## config.mk

```make
export PLATFORM = ihp-sg13g2
export DESIGN_NAME = fft_mag_frame_rx
export DESIGN_NICKNAME = d
export VERILOG_FILES = /design/src/rtl/fft_mag_frame_rx_pkg.sv /design/src/rtl/fft_mag_frame_rx_cmag_sq_pipe.sv /design/src/rtl/fft_mag_frame_rx.sv
export SDC_FILE = /design/constraint.sdc
export NUM_CORES = 2
export LEC_CHECK = 0
export ABC_AREA = 0
export BUFFER_PORTS_ARGS = -buffer_cell sg13g2_buf_2
export CELL_PAD_IN_SITES_DETAIL_PLACEMENT = 0
export CELL_PAD_IN_SITES_GLOBAL_PLACEMENT = 2
export CORE_AREA = 24 24 597 600
export DETAILED_ROUTE_END_ITERATION = 10
export DIE_AREA = 0 0 621 624
export PLACE_DENSITY = 0.87
export SYNTH_ARGS = -nofsm -noshare
export SYNTH_HDL_FRONTEND = slang
export SYNTH_SLANG_ARGS = --single-unit
```

## constraint.sdc

```tcl
create_clock -name aclk -period 4.8 [get_ports aclk]
set_clock_uncertainty 0.05 [all_clocks]
set_input_delay 0.96 -clock aclk [delete_from_list [all_inputs] [get_ports aclk]]
set_output_delay 0.96 -clock aclk [all_outputs]
set_load 0.01 [all_outputs]
```

## src/rtl/fft_mag_frame_rx_pkg.sv

```systemverilog
// Shared types and field layout for the FFT magnitude frame receiver.
// Holds FSM states, lane re/im offsets, status word offsets and clogb2().
package fft_pkg;

    typedef enum logic [2:0] {
        ST_IDLE    = 3'd0,
        ST_RUN     = 3'd1,
        ST_DISCARD = 3'd2,
        ST_DRAIN   = 3'd3,
        ST_STATUS  = 3'd4
    } state_e;

    localparam int LANE_W  = 32;
    localparam int PART_W  = 16;
    localparam int RE_LSB  = 0;
    localparam int IM_LSB  = 16;

    localparam int STAT_W           = 32;
    localparam int STAT_EARLY_BIT   = 31;
    localparam int STAT_MISSING_BIT = 30;
    localparam int STAT_BEATS_W     = 24;

    function automatic int clogb2(input int n);
        int r;
        r = 0;
        while ((1 << r) < n) r++;
        return r;
    endfunction

endpackage

```

## src/rtl/fft_mag_frame_rx_cmag_sq_pipe.sv

```systemverilog
// One lane of |X|^2: stage 1 squares re and im, stage 2 sums them.
// Both stages advance only when en is high so a stalled output holds still.
module cmag_sq_pipe
    import fft_pkg::*;
(
    input  logic              aclk,
    input  logic              areset,
    input  logic              en,
    input  logic [LANE_W-1:0] in_data,
    output logic [LANE_W-1:0] mag
);

    logic signed [PART_W-1:0] re, im;
    logic signed [LANE_W-1:0] re_x, im_x, re_sq, im_sq;
    logic [LANE_W-1:0] re_sq_d, re_sq_q, im_sq_d, im_sq_q, mag_d, mag_q;

    assign re    = in_data[RE_LSB +: PART_W];
    assign im    = in_data[IM_LSB +: PART_W];
    assign re_x  = {{(LANE_W-PART_W){re[PART_W-1]}}, re};
    assign im_x  = {{(LANE_W-PART_W){im[PART_W-1]}}, im};
    assign re_sq = re_x * re_x;
    assign im_sq = im_x * im_x;

    // Squares are at most 2^30 each, so the unsigned sum never wraps.
    always_comb begin
        re_sq_d = re_sq_q;
        im_sq_d = im_sq_q;
        mag_d   = mag_q;
        if (en) begin
            re_sq_d = re_sq;
            im_sq_d = im_sq;
            mag_d   = re_sq_q + im_sq_q;
        end
    end

    always_ff @(posedge aclk) begin
        if (areset) begin
            re_sq_q <= '0;
            im_sq_q <= '0;
            mag_q   <= '0;
        end else begin
            re_sq_q <= re_sq_d;
            im_sq_q <= im_sq_d;
            mag_q   <= mag_d;
        end
    end

    assign mag = mag_q;

endmodule

```

## src/rtl/fft_mag_frame_rx.sv

```systemverilog
// FFT output receiver: per-lane |X|^2 with FFT_LEN-beat framing enforcement
// and one status word per frame reporting early/missing tlast and beat count.
module fft_mag_frame_rx
    import fft_pkg::*;
#(
    parameter int FFT_LEN            = 8192,
    parameter int FFT_CHANNELS       = 2,
    parameter int FFT_AXI_DATA_WIDTH = 32
) (
    input  logic                                       aclk,
    input  logic                                       areset,
    input  logic [FFT_CHANNELS*FFT_AXI_DATA_WIDTH-1:0] s_axis_tdata,
    input  logic                                       s_axis_tvalid,
    input  logic                                       s_axis_tlast,
    output logic                                       s_axis_tready,
    output logic [FFT_CHANNELS*FFT_AXI_DATA_WIDTH-1:0] m_axis_tdata,
    output logic                                       m_axis_tvalid,
    output logic                                       m_axis_tlast,
    input  logic                                       m_axis_tready,
    input  logic                                       frame_enable,
    output logic                                       stat_valid,
    output logic [STAT_W-1:0]                          stat_tdata,
    output logic [15:0]                                frame_count
);

    localparam int BIN_W = clogb2(FFT_LEN) + 1;
    localparam logic [BIN_W-1:0] BIN_LAST = BIN_W'(FFT_LEN - 1);

    state_e                  state_q;
    logic [BIN_W-1:0]        bin_q;
    logic [STAT_BEATS_W-1:0] beats_q, beats_inc;
    logic                    early_q, missing_q, last_seen_q;
    logic                    stat_valid_q;
    logic [STAT_W-1:0]       stat_tdata_q, stat_word;
    logic [15:0]             frame_count_q;

    logic v1_d, v1_q, v2_d, v2_q, last1_d, last1_q, last2_d, last2_q;
    logic pipe_en, s_fire, run_fire, m_fire, at_last_bin, tag_last, last_out;

    assign pipe_en       = !(v2_q && !m_axis_tready);
    assign s_axis_tready = (state_q == ST_RUN) ? pipe_en : (state_q == ST_DISCARD);
    assign s_fire        = s_axis_tvalid && s_axis_tready;
    assign run_fire      = s_fire && (state_q == ST_RUN);
    assign m_fire        = v2_q && m_axis_tready;
    assign at_last_bin   = (bin_q == BIN_LAST);
    assign tag_last      = run_fire && (s_axis_tlast || at_last_bin);
    assign last_out      = m_fire && last2_q;
    assign beats_inc     = (beats_q == '1) ? beats_q : beats_q + STAT_BEATS_W'(1);

    always_comb begin
        stat_word                                = '0;
        stat_word[STAT_EARLY_BIT]                = early_q;
        stat_word[STAT_MISSING_BIT]              = missing_q;
        stat_word[STAT_BEATS_W-1:0]              = beats_q;
    end

    always_comb begin
        v1_d    = v1_q;
        v2_d    = v2_q;
        last1_d = last1_q;
        last2_d = last2_q;
        if (pipe_en) begin
            v1_d    = run_fire;
            last1_d = tag_last;
            v2_d    = v1_q;
            last2_d = last1_q;
        end
    end

    always_ff @(posedge aclk) begin
        if (areset) begin
            v1_q    <= 1'b0;
            v2_q    <= 1'b0;
            last1_q <= 1'b0;
            last2_q <= 1'b0;
        end else begin
            v1_q    <= v1_d;
            v2_q    <= v2_d;
            last1_q <= last1_d;
            last2_q <= last2_d;
        end
    end

    for (genvar c = 0; c < FFT_CHANNELS; c++) begin : g_lane
        cmag_sq_pipe u_lane (
            .aclk    (aclk),
            .areset  (areset),
            .en      (pipe_en),
            .in_data (s_axis_tdata[c*FFT_AXI_DATA_WIDTH +: FFT_AXI_DATA_WIDTH]),
            .mag     (m_axis_tdata[c*FFT_AXI_DATA_WIDTH +: FFT_AXI_DATA_WIDTH])
        );
    end

    always_ff @(posedge aclk) begin
        if (areset) begin
            state_q       <= ST_IDLE;
            bin_q         <= '0;
            beats_q       <= '0;
            early_q       <= 1'b0;
            missing_q     <= 1'b0;
            last_seen_q   <= 1'b0;
            stat_valid_q  <= 1'b0;
            stat_tdata_q  <= '0;
            frame_count_q <= '0;
        end else begin
            // The tagged-last beat may leave the pipe before DRAIN is reached.
            if (last_out) last_seen_q <= 1'b1;
            case (state_q)
                ST_IDLE: begin
                    if (frame_enable) begin
                        state_q     <= ST_RUN;
                        bin_q       <= '0;
                        beats_q     <= '0;
                        early_q     <= 1'b0;
                        missing_q   <= 1'b0;
                        last_seen_q <= 1'b0;
                    end
                end
                ST_RUN: begin
                    if (run_fire) begin
                        bin_q   <= bin_q + BIN_W'(1);
                        beats_q <= beats_inc;
                        if (s_axis_tlast) begin
                            early_q <= !at_last_bin;
                            state_q <= ST_DRAIN;
                        end else if (at_last_bin) begin
                            missing_q <= 1'b1;
                            state_q   <= ST_DISCARD;
                        end
                    end
                end
                ST_DISCARD: begin
                    if (s_fire) begin
                        beats_q <= beats_inc;
                        if (s_axis_tlast) state_q <= ST_DRAIN;
                    end
                end
                ST_DRAIN: begin
                    if (last_seen_q || last_out) begin
                        state_q       <= ST_STATUS;
                        stat_valid_q  <= 1'b1;
                        stat_tdata_q  <= stat_word;
                        frame_count_q <= frame_count_q + 16'd1;
                    end
                end
                ST_STATUS: begin
                    state_q      <= ST_IDLE;
                    stat_valid_q <= 1'b0;
                    early_q      <= 1'b0;
                    missing_q    <= 1'b0;
                    last_seen_q  <= 1'b0;
                end
                default: state_q <= ST_IDLE;
            endcase
        end
    end

    assign m_axis_tvalid = v2_q;
    assign m_axis_tlast  = last2_q;
    assign stat_valid    = stat_valid_q;
    assign stat_tdata    = stat_tdata_q;
    assign frame_count   = frame_count_q;

endmodule

```

==> impl_metrics.ini <==
[run_status]
outcome = completed

[min_path]
min_path_cells = 2
worstHoldEndpoint = g_lane[0].u_lane.mag[21]
hold_path_class = flip-flop to flip-flop
min_from = g_lane[0].u_lane.mag[21]

[timing]
rsz0062_at_grt = yes
max_slew_margin_pct = 71.4
drv_slew = 0
setup_violations = 0
worst_pin_slew_ns = 0.716
drv_fanout = 0
finalHoldViolCount = 0
fin_ws_ns = 0.107
period_share_pct = 97.8
final.min_clock_period_ns = 4.69
tns_ns = 0
fmax_mhz = 213

[setup_path]
reg2regPathDepth = 26
path_class = input port to flip-flop
required_ns = 4.87
cp-start-kind = input port
worstReg2RegStart = g_lane[1].u_lane.im_sq_q[2]
slowest_delay_ns = 0.22
r2r_end = g_lane[1].u_lane.mag[31]
crit_arrival_ns = 4.76
r2r_slack_ns = 0.72
end_kind = flip-flop
crit_slowest_cell = o21ai_1
crit_fanout = 7

[drt]
wirelength_um = 317000
metal4_length_um = 19700
drc = 0
dr.pass1.iters = 5
avgRoutedWirePerCell_um = 24.8
antenna_violating_nets_post_route = 0
vias = 77000
drtIter0Drc = 5357
wl_metal2_um = 159000
top_layer = Metal5
wl_metal3_um = 139000
via_per_inst = 6.00

[pwr]
leakagePower_nw = 12400
vdd_ir_drop_max_mv = 31.4
p_per_area_mw_per_mm2 = 260

[global_routing]
grt_pass1_wl_um = 481000
grt_overflow = 0
grt_max_degree = 9
antenna_found_initial = 0
grt_pass1_vias = 73000
grt_usage_pct = 9.99

[synthesis]
synth_cells = 10800
ys_seq_area_share_pct = 11.2
ys_types = 46
ys_top_cells_by_area = xnor2_1, dfrbpq_1, nand2_1
synth_top_area_cell = xnor2_1
synth.cell_area_sq_mm = 0.121
yosys_warnings = 1
syn_area_per_cell_sq_um = 11.2
synth_flop_cell = dfrbpq_1
ys_ff_latch = 275
netlist.area_leader.share_pct = 15.8

[placed_design]
finalWeightedCongestion = 0.532
io_buffers = 179
place_hpwl_um = 271000
post-place-ws_ns = -0.318

[floorplanning]
num_rows = 151
taps = 0
die-area_sq_mm = 0.388
initial_core_util_pct = 36.9
core-area_sq_mm = 0.327
die_h_um = 624
io_pins = 186
die_w_um = 621

[clocking]
numCtsBuffers = 44
clk_latency_ns = 0.28
path_clk_slew_ns = 0.02
clk_path_buf_depth = 3
cts_num_sinks = 275
cts_tree = built
ctsHoldBuffers = 0
cts_root_buf = buf_16
h-tree-depth = 3

[finish]
antenna_cells = 0
drive_above_1_share_pct = 7.54
final_net_count = 12900
area_growth_pct = 12.9
fillerInstances = 21700

[run]
max_cap_viol_count = 0
-- synthesized netlist by cell type (55+ instances only) --
| cell | count |
|---|---|
| a21o_1 | 238 |
| nand2b_1 | 224 |
| a22oi_1 | 260 |
| and3_1 | 55 |
| nand3_1 | 250 |
| nand3b_1 | 59 |
| nor2_1 | 1001 |
| nand4_1 | 118 |
| nand2_1 | 1361 |
| nor3_1 | 274 |
| a221oi_1 | 134 |
| mux2_1 | 149 |
| or2_1 | 149 |
| buf_4 | 120 |
| xnor2_1 | 1310 |
| buf_8 | 153 |
| and2_1 | 290 |
| buf_2 | 311 |
| a21oi_1 | 859 |
| o21ai_1 | 1057 |
| inv_1 | 291 |
| nor2b_1 | 181 |
| buf_1 | 894 |
| dfrbpq_1 | 275 |
| xor2_1 | 537 |
-- metrics by stage --
| step | instance area [sq um] | utilization, % | total power, W | std cells | hold slack, ns |
|---|---|---|---|---|---|
| 2_1_floorplan | 123000 | - | 0.0228 | 11100 | 0.214 |
| 3_3_place_gp | 131000 | 40.1 | 0.0315 | 12500 | 0.232 |
| 3_5_place_dp | 131000 | 40.1 | 0.0320 | 12500 | 0.238 |
| 4_1_cts | 133000 | 40.8 | 0.0345 | 12600 | 0.246 |
| 5_1_grt | 136000 | 41.7 | 0.0386 | 12800 | 0.261 |
| 6_report | 136000 | 41.7 | 0.0354 | 12800 | 0.241 |
-- flip-flops by register name, indices dropped and copies added (netlist names) --
signal / flops
beats_q: 24
bin_q: 14
early_q: 1
frame_count: 16
g_lane.u_lane.im_sq_q: 60
g_lane.u_lane.mag: 64
g_lane.u_lane.re_sq_q: 60
last1_q: 1
last_seen_q: 1
m_axis_tlast: 1
m_axis_tvalid: 1
missing_q: 1
stat_tdata: 26
stat_valid: 1
state_q: 3
v1_q: 1
-- worst max path at each step --
stage,end,cells after the start,slack (ns),from
3_5_place_dp,g_lane[0].u_lane.re_sq_q[25],32,-0.32,s_axis_tdata[2]
4_1_cts,g_lane[1].u_lane.im_sq_q[23],29,0.04,s_axis_tdata[60]
3_3_place_gp,g_lane[0].u_lane.re_sq_q[25],32,-0.28,s_axis_tdata[2]
6_report,g_lane[1].u_lane.im_sq_q[30],31,0.11,s_axis_tdata[54]
2_1_floorplan,g_lane[1].u_lane.im_sq_q[30],32,0.20,s_axis_tdata[52]
5_1_grt,g_lane[1].u_lane.re_sq_q[23],45,-0.18,s_axis_tdata[36]
-- placed cells by master, fill, tap and decap left out, types with 18 or more instances in the layout --
cell type	netlist	routed
nand3_1	250	250
nor4_1	50	42
dfrbpq_1	275	275
nor3_1	274	266
nand2_1	1361	1335
inv_1	291	286
a21oi_1	859	836
and2_1	290	284
nor2b_1	181	170
nand2_2	34	60
a221oi_1	134	134
nand3b_1	59	59
xnor2_1	1310	1310
xor2_1	537	537
nand4_1	118	118
or3_1	43	43
buf_1	894	2464
or2_1	149	149
inv_2	21	26
buf_16	18	51
and4_1	26	26
buf_2	311	513
buf_8	153	117
nand2b_1	224	224
mux2_1	149	147
a21o_1	238	238
a22oi_1	260	260
and3_1	55	55
buf_4	120	65
tiehi	1	275
nor4_2	10	18
o21ai_1	1057	1057
nor2_1	1001	988
nor2_2	13	26
a21oi_2	14	37
-- critical path, delay by kind of cell --
| kind | cells | cell delay (ns) |
|---|---|---|
| AO/OA/AOI/OAI | 10 | 1.23 |
| XOR/XNOR | 6 | 0.86 |
| AND/OR/NAND/NOR | 8 | 0.86 |
| buffers and inverters | 7 | 0.85 |
-- cell families (layout without fill, tap and decap cells) --
| family | after synthesis | count (layout) | synth area share [%] |
|---|---|---|---|
| simple gates | 4167 | 4167 | 28.9 |
| compound gates | 2564 | 2564 | 21.0 |
| xor+xnor | 1847 | 1847 | 22.2 |
| buf+inv | 1814 | 3529 | 14.3 |
| flops | 275 | 275 | 11.2 |
| mux | 152 | 152 | 2.32 |
| other cells | 2 | 281 | 0.0120 |
-- report_power, final --
group / internal [W] / total (W) / switching, W
registers: 0.00410 / 0.00451 / 0.000411
clock network: 0.00150 / 0.00227 / 0.000764
logic: 0.0129 / 0.0286 / 0.0158
-- layer usage --
| layer | global-route usage, % | vias to the layer above |
|---|---|---|
| Metal4 | 0.575 | 19 |
| Metal1 | - | 39300 |
| Metal3 | 16.1 | 2757 |
| Metal2 | 24.1 | 34900 |
| Metal5 | 0 | - |
-- timing repair --
item                                    CTS  global route
setup buffers                             2           262
hold endpoints to repair                  0             0
endpoints found under the setup margin    2            32
pin swaps                                 1           335
cloned                                    0             0
resized for setup                         0           215
-- final cells by class --
class                      instances  area (sq um)  area share [%]
clock buffer                      50          2250            1.65
multi-input combinational       8730         90400            66.3
tie                              281          2040            1.50
inverter                         318          1810            1.33
clock inverter                     1          7.26         0.00533
sequential                       275         13500            9.89
timing repair buffer            3160         26300            19.3
Power figures use the tool's default switching activity.
